--- config.mk ---
export PLATFORM = asap7
export DESIGN_NAME = ldst_step_sequencer
export DESIGN_NICKNAME = d
export VERILOG_FILES = /design/src/rtl/ldst_step_sequencer.sv
export SDC_FILE = /design/constraint.sdc
export NUM_CORES = 1
export LEC_CHECK = 0
export ABC_AREA = 1
export BUFFER_PORTS_ARGS = -buffer_cell BUFx2_ASAP7_75t_R
export CAP_MARGIN = 20
export CORE_UTILIZATION = 53
export CORNER = BC
export CTS_CLUSTER_SIZE = 16
export DETAILED_ROUTE_END_ITERATION = 16
export GPL_TIMING_DRIVEN = 0
export PLACE_DENSITY = 0.87
export SYNTH_ARGS = -nofsm -noshare
export SYNTH_HDL_FRONTEND = slang
export SYNTH_SLANG_ARGS = --single-unit
--- constraint.sdc ---
# times in ps, capacitances in fF
create_clock -name clk -period 460 [get_ports clk]
set_clock_uncertainty 15 [all_clocks]
set_input_delay 92 -clock clk [delete_from_list [all_inputs] [get_ports clk]]
set_output_delay 92 -clock clk [all_outputs]
set_load 5 [all_outputs]
--- src/rtl/ldst_step_sequencer.sv ---
// Moore control-step sequencer for ld/ldi/st: fetch T0-T2, execute T3-T7, memory steps stretched by MEM_LAT.
// Optional single-step mode: define SEQ_SINGLE_STEP_EN to add a 'step' input gating every T-state transition.
module ldst_step_sequencer #(
  parameter int                MEM_LAT = 1,
  parameter int                OPC_W   = 5,
  parameter logic [OPC_W-1:0]  ADD_OPC = 5'b00011
) (
  input  logic             clk,
  input  logic             clr,
  input  logic             start,
  input  logic [31:0]      ir,
`ifdef SEQ_SINGLE_STEP_EN
  input  logic             step,
`endif
  output logic             busy,
  output logic             done,
  output logic             illegal,
  output logic [3:0]       state_o,
  output logic             PC_out,
  output logic             MAR_enable,
  output logic             IncPC,
  output logic             PC_enable,
  output logic             Read,
  output logic             MDR_enable,
  output logic             MDR_out,
  output logic             IR_enable,
  output logic             Gra,
  output logic             Grb,
  output logic             R_in,
  output logic             R_out,
  output logic             BA_out,
  output logic             Y_enable,
  output logic             C_out,
  output logic             Z_enable,
  output logic             ZLow_out,
  output logic             RAM_write_enable,
  output logic [OPC_W-1:0] opcode
);

  typedef enum logic [3:0] {
    S_IDLE = 4'd0,
    S_T0   = 4'd1,
    S_T1   = 4'd2,
    S_T2   = 4'd3,
    S_T3   = 4'd4,
    S_T4   = 4'd5,
    S_T5   = 4'd6,
    S_T6   = 4'd7,
    S_T7   = 4'd8,
    S_DONE = 4'd9
  } state_t;

  localparam logic [OPC_W-1:0] OPC_LD  = OPC_W'(0);
  localparam logic [OPC_W-1:0] OPC_LDI = OPC_W'(1);
  localparam logic [OPC_W-1:0] OPC_ST  = OPC_W'(2);
  localparam logic [3:0]       CNT_INIT = 4'(MEM_LAT - 1);

  state_t           state_q, state_d;
  logic [3:0]       cnt_q, cnt_d;
  logic [OPC_W-1:0] opc_q, opc_d;
  logic             illegal_q, illegal_d;
  logic             adv;
  logic [OPC_W-1:0] ir_opc;
  logic             unused_ir_bits;

  assign ir_opc         = ir[31 -: OPC_W];
  assign unused_ir_bits = ^ir[31-OPC_W:0];

`ifdef SEQ_SINGLE_STEP_EN
  assign adv = step;
`else
  assign adv = 1'b1;
`endif

  always_ff @(posedge clk or negedge clr) begin
    if (!clr) begin
      state_q   <= S_IDLE;
      cnt_q     <= 4'd0;
      opc_q     <= '0;
      illegal_q <= 1'b0;
    end else begin
      state_q   <= state_d;
      cnt_q     <= cnt_d;
      opc_q     <= opc_d;
      illegal_q <= illegal_d;
    end
  end

  // Held steps leave when the wait counter has run down to zero.
  always_comb begin
    state_d          = state_q;
    cnt_d            = cnt_q;
    opc_d            = opc_q;
    illegal_d        = illegal_q;
    PC_out           = 1'b0;
    MAR_enable       = 1'b0;
    IncPC            = 1'b0;
    PC_enable        = 1'b0;
    Read             = 1'b0;
    MDR_enable       = 1'b0;
    MDR_out          = 1'b0;
    IR_enable        = 1'b0;
    Gra              = 1'b0;
    Grb              = 1'b0;
    R_in             = 1'b0;
    R_out            = 1'b0;
    BA_out           = 1'b0;
    Y_enable         = 1'b0;
    C_out            = 1'b0;
    Z_enable         = 1'b0;
    ZLow_out         = 1'b0;
    RAM_write_enable = 1'b0;
    done             = 1'b0;
    opcode           = '0;

    case (state_q)
      S_IDLE: begin
        if (start) begin
          state_d   = S_T0;
          illegal_d = 1'b0;
        end
      end
      S_T0: begin
        PC_out     = 1'b1;
        MAR_enable = 1'b1;
        IncPC      = 1'b1;
        PC_enable  = 1'b1;
        if (adv) begin
          state_d = S_T1;
          cnt_d   = CNT_INIT;
        end
      end
      S_T1: begin
        Read       = 1'b1;
        MDR_enable = 1'b1;
        if (adv) begin
          if (cnt_q == 4'd0) state_d = S_T2;
          else               cnt_d   = cnt_q - 4'd1;
        end
      end
      S_T2: begin
        MDR_out   = 1'b1;
        IR_enable = 1'b1;
        if (adv) state_d = S_T3;
      end
      S_T3: begin
        Grb      = 1'b1;
        BA_out   = 1'b1;
        Y_enable = 1'b1;
        if (adv) begin
          opc_d = ir_opc;
          if (ir_opc == OPC_LD || ir_opc == OPC_LDI || ir_opc == OPC_ST) begin
            state_d = S_T4;
          end else begin
            illegal_d = 1'b1;
            state_d   = S_DONE;
          end
        end
      end
      S_T4: begin
        C_out    = 1'b1;
        Z_enable = 1'b1;
        opcode   = ADD_OPC;
        if (adv) state_d = S_T5;
      end
      S_T5: begin
        ZLow_out = 1'b1;
        if (opc_q == OPC_LDI) begin
          Gra  = 1'b1;
          R_in = 1'b1;
          if (adv) state_d = S_DONE;
        end else begin
          MAR_enable = 1'b1;
          if (adv) begin
            state_d = S_T6;
            cnt_d   = CNT_INIT;
          end
        end
      end
      // ld reads memory here; st instead places the source register into MDR.
      S_T6: begin
        MDR_enable = 1'b1;
        if (opc_q == OPC_LD) begin
          Read = 1'b1;
          if (adv) begin
            if (cnt_q == 4'd0) state_d = S_T7;
            else               cnt_d   = cnt_q - 4'd1;
          end
        end else begin
          Gra   = 1'b1;
          R_out = 1'b1;
          if (adv) begin
            state_d = S_T7;
            cnt_d   = CNT_INIT;
          end
        end
      end
      S_T7: begin
        if (opc_q == OPC_LD) begin
          MDR_out = 1'b1;
          Gra     = 1'b1;
          R_in    = 1'b1;
          if (adv) state_d = S_DONE;
        end else begin
          RAM_write_enable = 1'b1;
          if (adv) begin
            if (cnt_q == 4'd0) state_d = S_DONE;
            else               cnt_d   = cnt_q - 4'd1;
          end
        end
      end
      S_DONE: begin
        done    = 1'b1;
        state_d = S_IDLE;
      end
      default: state_d = S_IDLE;
    endcase
  end

  assign busy    = (state_q != S_IDLE);
  assign illegal = illegal_q;
  assign state_o = state_q;

endmodule

; ---- Yosys cells after proc, flatten, opt, wreduce, memory -nomap -nowiden
; Cells that the tools add are included.
[word_totals]
regBits = 14
in_bits = 35
output_inout_bits = 30
[op_classes]
addsub = 1
n_eq_ne = 19
muxes = 36
n_reduce_logical = 13
[op_table]
columns = operator, n
row1 = $mux W4, 12
row2 = $pmux W4 S9, 1
row3 = $pmux W4 S5, 1
row4 = $eq A4 B3 Y1 const B, 4
row5 = $mux W1, 15
row6 = $eq A5 B1 Y1 const B, 2
row7 = $logic_not A5 Y1, 2
row8 = $ne A2 B2 Y1 const B, 5
row9 = $pmux W1 S2, 5
row10 = $eq A4 B2 Y1 const B, 2
row11 = $eq A4 B4 Y1 const B, 2
row12 = $logic_not A4 Y1, 2
row13 = $ne A3 B3 Y1 const B, 2
row14 = $reduce_and A3 Y1, 2
row15 = $eq A5 B2 Y1 const B, 1
row16 = $reduce_bool A5 Y1, 1
row17 = $eq A4 B1 Y1 const B, 1
row18 = $reduce_and A4 Y1, 1
row19 = $reduce_bool A4 Y1, 1
row20 = $sub A4 B1 Y4 const B, 1
row21 = $pmux W1 S3, 1
row22 = $logic_or A1 B1 Y1, 2
row23 = $mux W2, 1
row24 = $reduce_bool A2 Y1, 1
row25 = $reduce_or A2 Y1, 1

; ---- Depth between registers and ports, before layout
; Gate-level depths: netlist (run 1).
[logic_depth]
ltp_word = 5
mapped_depth = 8
ltp_nobuf = 8

; ---- Worst setup path after synthesis (run 1)
; OpenSTA, ideal clock, no wires.
[synth_timing]
kind = reg-to-output
start = reg state_q[1], in the netlist state_o[1]
end = out Gra
arrival_ps = 181.6
setup_slack_ps = 171.4
path_stages_with_launch = 7
cell_sequence = DFFASRHQNx1 -> INVx3 -> NAND2x2 -> NOR2x2 -> NAND2x2 -> NAND2x2 -> AO21x1
[synth_between]
elab_chain_cells = 2
word_cells_on_any_way = 4
classes_between = 3 x eq/ne / 1 x mux
[synth_lines]
columns = item, line_no
row1 = from (decl), 58  ; state_t state_q, state_d;
row2 = from (signal assigned), 82  ; state_q <= state_d;
row3 = $eq A4 B4 Y1 or $eq A4 B3 Y1 (tied branches), 116  ; case (state_q)
row4 = $pmux W1 S3 *, 116
row5 = to (decl), 27  ; output logic Gra,
; Every way passes the cells marked *; elsewhere a longest branch is shown, timed or not.

; ---- Final worst setup path (run 1)
; Ends and elaborated chain as after synthesis.

==> results of run 1 <==
==> worst max-delay path by stage <==
| stage | endpoint | slack [ps] | cells past startpoint |
|---|---|---|---|
| 6_report | Gra | 130 | 6 |
| 5_1_grt | Gra | 125 | 6 |
| 4_1_cts | Gra | 131 | 6 |
| 3_5_place_dp | Gra | 169 | 6 |
| 3_3_place_gp | Gra | 170 | 6 |
| 2_1_floorplan | Gra | 171 | 6 |
==> cells by family after synthesis <==
kind of cell,count (synthesis)
compound gates,37
xor+xnor,1
buf+inv,35
flops,14
other cells,2
simple gates,67
==> cell usage after synthesis (2+ instances only) <==
library cell              n
BUFx3_ASAP7_75t_R         2
BUFx2_ASAP7_75t_R        10
NOR3x1_ASAP7_75t_R        3
INVx3_ASAP7_75t_R         3
AOI21x1_ASAP7_75t_R       9
NAND2x2_ASAP7_75t_R       7
DFFASRHQNx1_ASAP7_75t_R  14
AO21x1_ASAP7_75t_R       10
NOR2x1_ASAP7_75t_R       29
INVx2_ASAP7_75t_R         3
NAND2x1_ASAP7_75t_R      16
AND3x1_ASAP7_75t_R        2
NAND3x1_ASAP7_75t_R       2
INVx1_ASAP7_75t_R        15
NOR2x2_ASAP7_75t_R        5
OAI21x1_ASAP7_75t_R      14
AND2x2_ASAP7_75t_R        2
AOI22x1_ASAP7_75t_R       2
==> sequential cells by signal, summed over array words and instances, names as in the netlist <==
signal / count
cnt_q: 4
illegal: 1
state_o: 4
opc_q: 5
==> stage by stage <==
stage / cell area [µm²] / utilization / worst slack [ps] / hold WS (ps) / total power, mW
floorplan: 19.4 / - / 171 / 20.7 / 0.342
global route: 23.5 / 0.705 / 125 / 25.8 / 0.447
detailed placement: 23.1 / 0.693 / 169 / 23.4 / 0.401
global placement: 23.1 / 0.693 / 170 / 21.7 / 0.396
finish: 23.5 / 0.705 / 130 / 23.1 / 0.432
CTS: 23.5 / 0.705 / 131 / 23.5 / 0.435
==> routing by layer <==
layer	routed length (µm)	GRT usage
M7	0	0
M6	0	0
M5	11	0.0163
M4	45	0.0253
M3	177	0.165
M2	115	0.153
==> final cells by class <==
cell class | count | area [µm²] | share of cell area
clock buffers | 4 | 0.394 | 0.0167
inverters | 22 | 1.14 | 0.0484
well taps | 42 | 1.22 | 0.0521
multi-input cells | 105 | 11.2 | 0.476
plain buffers | 13 | 1.05 | 0.0446
tie cells | 17 | 0.744 | 0.0316
flip-flops and latches | 14 | 5.31 | 0.226
repair buffers | 34 | 2.48 | 0.105
==> power groups by stage <==
stage,clock network [mW],registers (mW),logic (mW)
after floorplan,0,0.0803,0.261
after global placement,0,0.0812,0.315
after detailed placement,0,0.0817,0.319
after CTS,0.0343,0.0807,0.320
after global routing,0.0353,0.0815,0.330
final,0.0338,0.0804,0.318
==> run summary, run 1 <==
Most used cell, CP: NAND2x2_ASAP7_75t_R
Most used flip-flop cell after synthesis: DFFASRHQNx1_ASAP7_75t_R
Crit Path Class: reg2out
DIE WIDTH: 7.95 µm
Die area: 63.2 µm²
DR vias/cell: 5.55
Proportion of power drawn by flip-flops and latches: 0.186
Core region area: 33.4 µm²
Most frequent standard cell in the layout excluding fill and tap cells: BUFx2_ASAP7_75t_R
Status: finished clean
Post-route insts no fill: 251
Hold path start: cnt_q[3]$_DFFE_PN0P_
Power per standard cell area: 18400 nW/µm²
Detailed Routing Iterations Pass 1: 4
Hold EP: cnt_q[3]$_DFFE_PN0P_
Fraction of synthesized cell area in xor and xnor cells: 0.00855
Adder and majority gate portion of the synthesized area: 0
Number of I/O port buffers: 34
Diodes inserted: 0
Compound-gate portion of the synthesized area: 0.218
Detailed Route WL: 349 µm
Count of unique library cells instantiated by Yosys: 26
Post-synthesis register bit count: 14
Max-Slew Margin vs Limit: 0.800
Clock Sink Count: 14
Critical path's top delay family: simple AND/OR/NAND/NOR gates
Global-route congestion overflow total: 0
Sw Pwr: 0.245 mW
Count of buffers added by post-CTS timing repair for setup: 0
IR drop worst, VDD: 14.0 mV
Starting Density: 0.562
Residual antenna-violating net count after detailed routing: 0
Number of slew-limit violations in the final report: 0
Proportion of total power due to net switching: 0.568
Library cell contributing the largest single delay on the critical path: DFFASRHQNx1_ASAP7_75t_R
# DRC: 0
Sequential-to-total area share from yosys stat: 0.283
Max-cap violation count: 0
Fill cell total of the finished layout: 197
Yosys top cell area share: 0.283
Total vias in the final route: 1394
Number of hold-repair buffers added at the cts stage: 0
Biggest area consumer among synthesized cells: DFFASRHQNx1_ASAP7_75t_R
Number of cells on the worst hold path: 1
Setup violation total in the final timing report: 0
Proportion of layout cells with a drive suffix above 1: 0.354
GPL Wtd Cong: 0.507
Endpoint kind of the worst setup timing path: output port
Yosys warning count: 1
Drt wl/cell: 1.39 µm
Leakage power: 13.1 nW
Delay of the slowest cell on the worst path: 66 ps
Clock root buffer master: BUFx2_ASAP7_75t_R
Arr. time, crit path: 223 ps
Dpl cells: 247
Top area cells in the synthesized netlist: DFFASRHQNx1_ASAP7_75t_R, NOR2x1_ASAP7_75t_R, OAI21x1_ASAP7_75t_R
Final critical delay including setup and external delays: 330 ps
Transition time of the tightest slew-check pin: 64.1 ps
Minimum setup slack among reg-to-reg paths: 247 ps
Instance count of the mapped netlist: 156
Endpoint of the worst register-to-register path: cnt_q[3]$_DFFE_PN0P_
Worst-path fanout max: 8
Site Rows: 21
TritonCTS clock tree: built
Combinational Power Share: 0.736
Timing-limited maximum frequency: 3030 MHz
All-layer global routing usage: 0.0744
Vias in the first global route: 1414
Clock latency on the worst-skew pair: 31 ps
Critical path required time: 353 ps
Y dimension of the die: 7.95 µm
Sum of negative setup slack: 0 ps
Number of violations reported at the end of detailed-routing iteration 0: 30
Synthesis-to-finish area growth: 25.3%
H-Tree Level Count: 1
Number of buffers between clock root and the deepest sink: 2
Setup repair after global routing missed its margin: false
Reg2reg start: state_o[1]$_DFFE_PN0P_
Share of synthesized registers carrying an async set or reset: 1.00
Internal power summed over all cells: 0.187 mW
Combinational family with the most area after synthesis: simple AND/OR/NAND/NOR gates
Setup crit start: state_o[1]$_DFFE_PN0P_
Global-route wire length before repair: 605 µm
CP bufs+invs: 1
Critical path launch point type: flip-flop
Number of cells on the worst reg-to-reg path: 7
Top library cells by usage in the layout, fill and taps aside: BUFx2_ASAP7_75t_R, NOR2x1_ASAP7_75t_R, NAND2x1_ASAP7_75t_R
Number of cells upsized or downsized after cts: 0
Post-synthesis area per instance: 0.120 µm²
DP HPWL: 303 µm
Hold Fails Final Rpt: 0
Clock buffers created by TritonCTS: 3
Critical path cell sequence: NAND2x2 -> NOR2x2 -> NAND2x2 -> NAND2x2 -> AO21x1 -> BUFx2
Clock edge transition at the registers on the reported setup and hold paths: 19 ps
Netlist area before placement: 18.8 µm²
Number of nets in the layout: 245
Largest net degree at the start of global routing: 15
Part of the power in the clock network: 0.078
Share of the clock period used by the worst path: 0.718
Simple-gate share of the synthesized area: 0.370
Class of the tightest hold or removal check: reg2reg
Number of top-level design ports: 65
(Power assumes the default switching activity.)
==> run 2: changes to the inputs <==
--- a/config.mk
+++ b/config.mk
@@ -5,15 +5,15 @@
 export SDC_FILE = /design/constraint.sdc
 export NUM_CORES = 1
 export LEC_CHECK = 0
-export ABC_AREA = 1
+export ABC_AREA = 0
 export BUFFER_PORTS_ARGS = -buffer_cell BUFx2_ASAP7_75t_R
 export CAP_MARGIN = 20
-export CORE_UTILIZATION = 53
+export CORE_UTILIZATION = 47
 export CORNER = BC
 export CTS_CLUSTER_SIZE = 16
 export DETAILED_ROUTE_END_ITERATION = 16
 export GPL_TIMING_DRIVEN = 0
-export PLACE_DENSITY = 0.87
+export PLACE_DENSITY = 0.82
 export SYNTH_ARGS = -nofsm -noshare
 export SYNTH_HDL_FRONTEND = slang
 export SYNTH_SLANG_ARGS = --single-unit
==> constraint.sdc (replaced) <==
# times in ps, capacitances in fF
create_clock -name clk -period 320 [get_ports clk]
set_clock_uncertainty 15 [all_clocks]
set_input_delay 64 -clock clk [delete_from_list [all_inputs] [get_ports clk]]
set_output_delay 64 -clock clk [all_outputs]
set_load 5 [all_outputs]
==> run 2 against run 1 <==
Non-clock buffer count grew 4. Design area is 13% lower. Wire length is 3.2% lower. First-iteration DRC count is 3.3% lower. Die area decreased by 3.7%. Highest routed layer unchanged.
==> run summary, run 2 <==
Hold Fails Final Rpt: 0 (unchanged)
Top library cells by usage in the layout, fill and taps aside: BUFx2_ASAP7_75t_R, DFFASRHQNx1_ASAP7_75t_R, TIEHIx1_ASAP7_75t_R
Register containing the most flip-flops in the final layout: opc_q
Core region area: 32.5 µm² (-2.8%)
Share of the clock period used by the worst path: 0.918
Diodes inserted: 0 (unchanged)
Endpoint kind of the worst setup timing path: output port
TritonCTS clock tree: built
Area of all placed cells without fillers: 20.4 µm² (-13%)
Transition time of the tightest slew-check pin: 45.0 ps (-19.1 ps)
IR drop worst, VDD: 15.3 mV (+9.0%)
Number of slew-limit violations in the final report: 0 (unchanged)
Max-Slew Margin vs Limit: 0.859 (+0.0598)
Class of the tightest hold or removal check: in2async
Clock edge transition at the registers on the reported setup and hold paths: 18 ps (-2 ps)
Status: finished clean
Critical path launch point type: flip-flop
Vias in the first global route: 1316 (-6.9%)
Simple-gate share of the synthesized area: 0.281 (-0.0887)
Global-route congestion overflow total: 0 (unchanged)
Total length of routed M3 wires: 175 µm (-1.1%)
Compound-gate portion of the synthesized area: 0.238 (+0.0202)
Netlist area before placement: 15.8 µm² (-16%)
Dpl cells: 222 (-10%)
Count of unique library cells instantiated by Yosys: 31 (+19%)
Worst hold slack across all endpoints: 20.0 ps (-3.09 ps)
Detailed Routing Iterations Pass 1: 2 (-2)
Detailed Route WL: 338 µm (-3.2%)
Leading cell types by count after synthesis: BUFx2_ASAP7_75t_R, DFFASRHQNx1_ASAP7_75t_R, AO21x1_ASAP7_75t_R, INVx1_ASAP7_75t_R, AND2x2_ASAP7_75t_R
Post-DP Area: 20.2 µm² (-13%)
Number of I/O port buffers: 34 (unchanged)
Library cell contributing the largest single delay on the critical path: DFFASRHQNx1_ASAP7_75t_R
Post-route insts no fill: 225 (-10%)
Number of violations reported at the end of detailed-routing iteration 0: 29 (-3.3%)
Most used cell, CP: BUFx2_ASAP7_75t_R
Biggest area consumer among synthesized cells: DFFASRHQNx1_ASAP7_75t_R
Yosys warning count: 1 (unchanged)
Clock buffers created by TritonCTS: 3 (unchanged)
DP HPWL: 279 µm (-8.0%)
Sequential-to-total area share from yosys stat: 0.335 (+0.0527)
Worst setup slack before clock tree synthesis: 64.6 ps (-104 ps)
Leakage power: 10.9 nW (-16%)
Combinational family with the most area after synthesis: simple AND/OR/NAND/NOR gates
Residual antenna-violating net count after detailed routing: 0 (unchanged)
Site Rows: 21 (unchanged)
Critical path's top delay family: buffers and inverters
Number of cells on the critical path: 5 (-1)
Instance count of the mapped netlist: 131 (-16%)
Number of buffers between clock root and the deepest sink: 2 (unchanged)
Top area cells in the synthesized netlist: DFFASRHQNx1_ASAP7_75t_R, AO21x1_ASAP7_75t_R, BUFx2_ASAP7_75t_R
Crit Path Class: reg2out
Max-cap violation count: 0 (unchanged)
Number of hold-repair buffers added at the cts stage: 0 (unchanged)
Post-layout power: 0.588 mW (+36%)
Share of synthesized registers carrying an async set or reset: 1.00 (unchanged)
Final critical delay including setup and external delays: 294 ps
Setup repair after global routing missed its margin: false
Power per standard cell area: 28800 nW/µm² (+57%)
GPL Wtd Cong: 0.503 (-0.67%)
Least setup slack across all paths after layout: 26.2 ps (-103 ps)
Worst-path fanout max: 12 (+4)
Number of flip-flops in the largest register: 5 (unchanged)
Critical path cell sequence: BUFx2 -> AND4x1 -> BUFx2 -> BUFx2 -> BUFx2
Arr. time, crit path: 215 ps (-9 ps)
Post-synthesis area per instance: 0.121 µm² (+0.39%)
Die area: 60.9 µm² (-3.7%)
Total vias in the final route: 1354 (-2.9%)
Drt wl/cell: 1.50 µm (+8.0%)
M4 layer wire length in the routed design: 30 µm (-33%)
Setup violation total in the final timing report: 0 (unchanged)
Starting Density: 0.487 (-0.0748)
Global-route wire length before repair: 556 µm (-8.1%)
Adder and majority gate portion of the synthesized area: 0 (unchanged)
H-Tree Level Count: 1 (unchanged)
Largest net degree at the start of global routing: 15 (unchanged)
Clock Sink Count: 14 (unchanged)
All-layer global routing usage: 0.0714 (-0.00302)
Y dimension of the die: 7.80 µm (-1.9%)
DIE WIDTH: 7.80 µm (-1.9%)
Synthesis-to-finish area growth: 28.9%
Timing-limited maximum frequency: 3400 MHz
Detailed-routing wirelength on M2: 110 µm (-4.3%)
Yosys top cell area share: 0.335 (+0.0527)
Count of buffers added by post-CTS timing repair for setup: 0 (unchanged)
Most common cell in the synthesized netlist: BUFx2_ASAP7_75t_R
Most used flip-flop cell after synthesis: DFFASRHQNx1_ASAP7_75t_R
Number of nets in the layout: 220 (-10%)
DR vias/cell: 6.02 (+8.4%)
Number of cells on the worst reg-to-reg path: 6 (-1)
Fill cell total of the finished layout: 188 (-4.6%)
Delay of the slowest cell on the worst path: 56 ps (-10 ps)
Number of cells upsized or downsized after cts: 0 (unchanged)
Most frequent standard cell in the layout excluding fill and tap cells: BUFx2_ASAP7_75t_R
Proportion of layout cells with a drive suffix above 1: 0.443 (+0.0886)
# DRC: 0 (unchanged)
Utilization after layout: 0.628 (-0.0762)
Critical path required time: 241 ps (-112 ps)
Minimum setup slack among reg-to-reg paths: 95 ps (-153 ps)
Fraction of synthesized cell area in xor and xnor cells: 0.0101 (+0.00159)
Number of top-level design ports: 65 (unchanged)
Sum of negative setup slack: 0 ps (unchanged)
CP bufs+invs: 4 (+3)
Clock root buffer master: BUFx2_ASAP7_75t_R
Clock latency on the worst-skew pair: 31 ps (about the same)
Post-synthesis register bit count: 14 (unchanged)
[run 2: cell count changes in the layout (fill, tap and decap cells not counted), sizes merged, moves of 4 or more]
cell | previous run | this run
AND2 | 2 | 8
AND3 | 2 | 7
AND4 | 0 | 4
AOI21 | 9 | 1
INV | 22 | 15
NAND2 | 23 | 5
NOR2 | 34 | 7
OA211 | 0 | 4
OAI21 | 14 | 5
OR2 | 0 | 5
OR3 | 0 | 5
[run 2: cells by family after synthesis]
| group | after synthesis |
|---|---|
| buf+inv | 32 |
| flops | 14 |
| simple gates | 48 |
| other cells | 2 |
| compound gates | 34 |
| xor+xnor | 1 |
[run 2: final timing paths]
check	end	start
setup reg to reg	cnt_q[2]$_DFFE_PN0P_	state_o[2]$_DFFE_PN0P_
max in group asynchronous	cnt_q[0]$_DFFE_PN0P_	clr
hold reg to reg	cnt_q[3]$_DFFE_PN0P_	cnt_q[3]$_DFFE_PN0P_
setup / recovery	Grb	state_o[0]$_DFFE_PN0P_
min in group clk	cnt_q[3]$_DFFE_PN0P_	cnt_q[3]$_DFFE_PN0P_
hold / removal	opc_q[3]$_DFFE_PN0P_	clr
[run 2: layer usage]
layer,global-route usage,vias up,part of all wire
M7,0,-,0
M6,0,0,0
M5,0.0274,0,0.065
M4,0.0271,28,0.089
M3,0.160,83,0.52
M2,0.134,714,0.33
M1,-,529,-
[run 2: final cells by class]
class / count / area, µm² / share of cell area
plain buffers: 17 / 1.36 / 0.0665
well taps: 42 / 1.22 / 0.0600
repair buffers: 34 / 2.48 / 0.122
multi-input cells: 83 / 8.37 / 0.410
flip-flops and latches: 14 / 5.31 / 0.260
inverters: 15 / 0.700 / 0.0343
clock buffers: 3 / 0.219 / 0.0107
tie cells: 17 / 0.744 / 0.0365
[run 2: report_power, final]
| part | switching (mW) | internal (mW) |
|---|---|---|
| sequential | 0.0259 | 0.0873 |
| combinational | 0.255 | 0.187 |
| clock | 0.0199 | 0.0127 |
==> run 3: changes to the inputs <==
--- a/config.mk
+++ b/config.mk
@@ -6,6 +6,7 @@
 export NUM_CORES = 1
 export LEC_CHECK = 0
 export ABC_AREA = 0
+export ABC_CLOCK_PERIOD_IN_PS = 320
 export BUFFER_PORTS_ARGS = -buffer_cell BUFx2_ASAP7_75t_R
 export CAP_MARGIN = 20
 export CORE_UTILIZATION = 47
@@ -14,6 +15,7 @@
 export DETAILED_ROUTE_END_ITERATION = 16
 export GPL_TIMING_DRIVEN = 0
 export PLACE_DENSITY = 0.82
+export SETUP_SLACK_MARGIN = 40.0
 export SYNTH_ARGS = -nofsm -noshare
 export SYNTH_HDL_FRONTEND = slang
 export SYNTH_SLANG_ARGS = --single-unit
==> run 3 against run 2 <==
Fmax is 4.5% higher. Critical path depth is 2 higher. Global-route usage rose by 0.18 points. Design area up 3.2%. Critical path type unchanged. Largest cell class unchanged. Largest power group unchanged. Highest routed layer unchanged.
==> run summary, run 3 (same netlist as run 2, synthesis figures left out) <==
Y dimension of the die: 7.80 µm (unchanged)
Global-route congestion overflow total: 0 (unchanged)
Worst-path fanout max: 4 (-8)
Library cell contributing the largest single delay on the critical path: DFFASRHQNx1_ASAP7_75t_R
Critical path launch point type: flip-flop
Number of hold-repair buffers added at the cts stage: 0 (unchanged)
Residual antenna-violating net count after detailed routing: 0 (unchanged)
Critical path required time: 241 ps (about the same)
Drt wl/cell: 1.52 µm (+1.0%)
Number of nets in the layout: 227 (+3.2%)
H-Tree Level Count: 1 (unchanged)
Reg2reg start: state_o[3]$_DFFE_PN0P_
Max-Slew Margin vs Limit: 0.857 (-0.00272)
Fill cell total of the finished layout: 184 (-2.1%)
Class of the tightest hold or removal check: in2async
Number of top-level design ports: 65 (unchanged)
Clock latency on the worst-skew pair: 31 ps (about the same)
Arr. time, crit path: 202 ps (-13 ps)
Crit Path Class: reg2out
Number of cells on the worst reg-to-reg path: 7 (+1)
Clock buffers created by TritonCTS: 3 (unchanged)
Number of I/O port buffers: 34 (unchanged)
Die area: 60.9 µm² (unchanged)
Number of violations reported at the end of detailed-routing iteration 0: 21 (-28%)
Final critical delay including setup and external delays: 281 ps (-12.6 ps)
Top library cells by usage in the layout, fill and taps aside: BUFx2_ASAP7_75t_R, DFFASRHQNx1_ASAP7_75t_R, TIEHIx1_ASAP7_75t_R
Number of buffers between clock root and the deepest sink: 2 (unchanged)
Share of the clock period used by the worst path: 0.879 (-0.0393)
Detailed Routing Iterations Pass 1: 2 (unchanged)
Diodes inserted: 0 (unchanged)
Critical path cell sequence: AND4x2 -> NAND2x1 -> INVx1 -> AO32x1 -> BUFx2 -> OR2x2 -> BUFx3
Hold Fails Final Rpt: 0 (unchanged)
Status: finished clean
Clock root buffer master: BUFx2_ASAP7_75t_R
GPL Wtd Cong: 0.503 (unchanged)
DP HPWL: 279 µm (unchanged)
Transition time of the tightest slew-check pin: 45.8 ps (+0.871 ps)
Power per standard cell area: 29200 nW/µm² (+1.2%)
Synthesis-to-finish area growth: 33.1%
Site Rows: 21 (unchanged)
DR vias/cell: 6.16 (+2.3%)
Delay of the slowest cell on the worst path: 50 ps (-6 ps)
Sum of negative setup slack: 0 ps (unchanged)
IR drop worst, VDD: 16.2 mV (+6.2%)
Detailed Route WL: 352 µm (+4.1%)
Leakage power: 11.7 nW (+7.0%)
Worst hold slack across all endpoints: 19.7 ps (-0.303 ps)
CP bufs+invs: 3 (-1)
DIE WIDTH: 7.80 µm (unchanged)
# DRC: 0 (unchanged)
Largest net degree at the start of global routing: 15 (unchanged)
Area of all placed cells without fillers: 21.1 µm² (+3.2%)
Number of slew-limit violations in the final report: 0 (unchanged)
Starting Density: 0.487 (unchanged)
All-layer global routing usage: 0.0732 (+0.00183)
Setup repair after global routing missed its margin: true
Proportion of layout cells with a drive suffix above 1: 0.468 (+0.0258)
Most frequent standard cell in the layout excluding fill and tap cells: BUFx2_ASAP7_75t_R
Global-route wire length before repair: 571 µm (+2.7%)
Core region area: 32.5 µm² (unchanged)
Clock edge transition at the registers on the reported setup and hold paths: 17 ps (about the same)
Total vias in the final route: 1428 (+5.5%)
Setup violation total in the final timing report: 0 (unchanged)
Timing-limited maximum frequency: 3560 MHz (+4.5%)
Critical path's top delay family: simple AND/OR/NAND/NOR gates
Minimum setup slack among reg-to-reg paths: 92 ps (-3 ps)
Register containing the most flip-flops in the final layout: opc_q
Max-cap violation count: 0 (unchanged)
Endpoint kind of the worst setup timing path: output port
Vias in the first global route: 1345 (+2.2%)
TritonCTS clock tree: built
Number of flip-flops in the largest register: 5 (unchanged)
Post-DP Area: 20.2 µm² (unchanged)
Endpoint of the worst register-to-register path: cnt_q[2]$_DFFE_PN0P_
Clock Sink Count: 14 (unchanged)
[run 3: cell types whose count changed in the layout (fill, tap and decap cells not counted)]
cell                delta
BUFx3_ASAP7_75t_R      +9
BUFx2_ASAP7_75t_R      -2
AND4x1_ASAP7_75t_R     -1
AND4x2_ASAP7_75t_R     +1
[run 3: per-layer routing]
layer  track usage  routed length, µm
M2           0.140                110
M7               0                  0
M6               0                  0
M5          0.0274                 22
M4          0.0271                 34
M3           0.163                184
[run 3: layout make-up]
class                           instances  area, µm²  share of cell area
Timing Repair Buffer                   41       3.11               0.148
Inverter                               15      0.700              0.0332
Sequential cell                        14       5.31               0.252
Tie cell                               17      0.744              0.0353
Tap cell                               42       1.22              0.0582
Multi-Input combinational cell         83       8.38               0.398
Clock buffer                            3      0.219              0.0104
Buffer                                 17       1.37              0.0651
[run 3: stage by stage]
step                      worst slack (ps)  std cells  power (mW)   util
after floorplan                       71.2        146       0.470      -
after global placement                64.4        222       0.551  0.622
after detailed placement              64.6        222       0.556  0.622
after CTS                             40.3        229       0.603  0.640
after global routing                  32.5        232       0.633  0.649
final                                 38.8        232       0.615  0.649
[run 3: worst max path at each step]
| stage | end | from | cells after the start |
|---|---|---|---|
| 5_1_grt | Gra | opc_q[4]$_DFFE_PN0P_ | 7 |
| 6_report | Gra | opc_q[4]$_DFFE_PN0P_ | 7 |
| 3_3_place_gp | Grb | state_o[0]$_DFFE_PN0P_ | 5 |
| 2_1_floorplan | Gra | state_o[3]$_DFFE_PN0P_ | 5 |
| 3_5_place_dp | Grb | state_o[0]$_DFFE_PN0P_ | 5 |
| 4_1_cts | Grb | state_o[2]$_DFFE_PN0P_ | 5 |
[run 3: report_power, final]
group          total [mW]  internal [mW]  switching, mW
Sequential          0.108         0.0872         0.0208
Clock              0.0332         0.0127         0.0204
Combinational       0.473          0.207          0.267
[run 3: repair_timing]
action / CTS / global route
endpoints found under the hold margin: 0 / 0
setup buffers: 4 / 3
pin swaps: 2 / 1
resized for setup: 2 / 1
setup endpoints to repair: 3 / 3
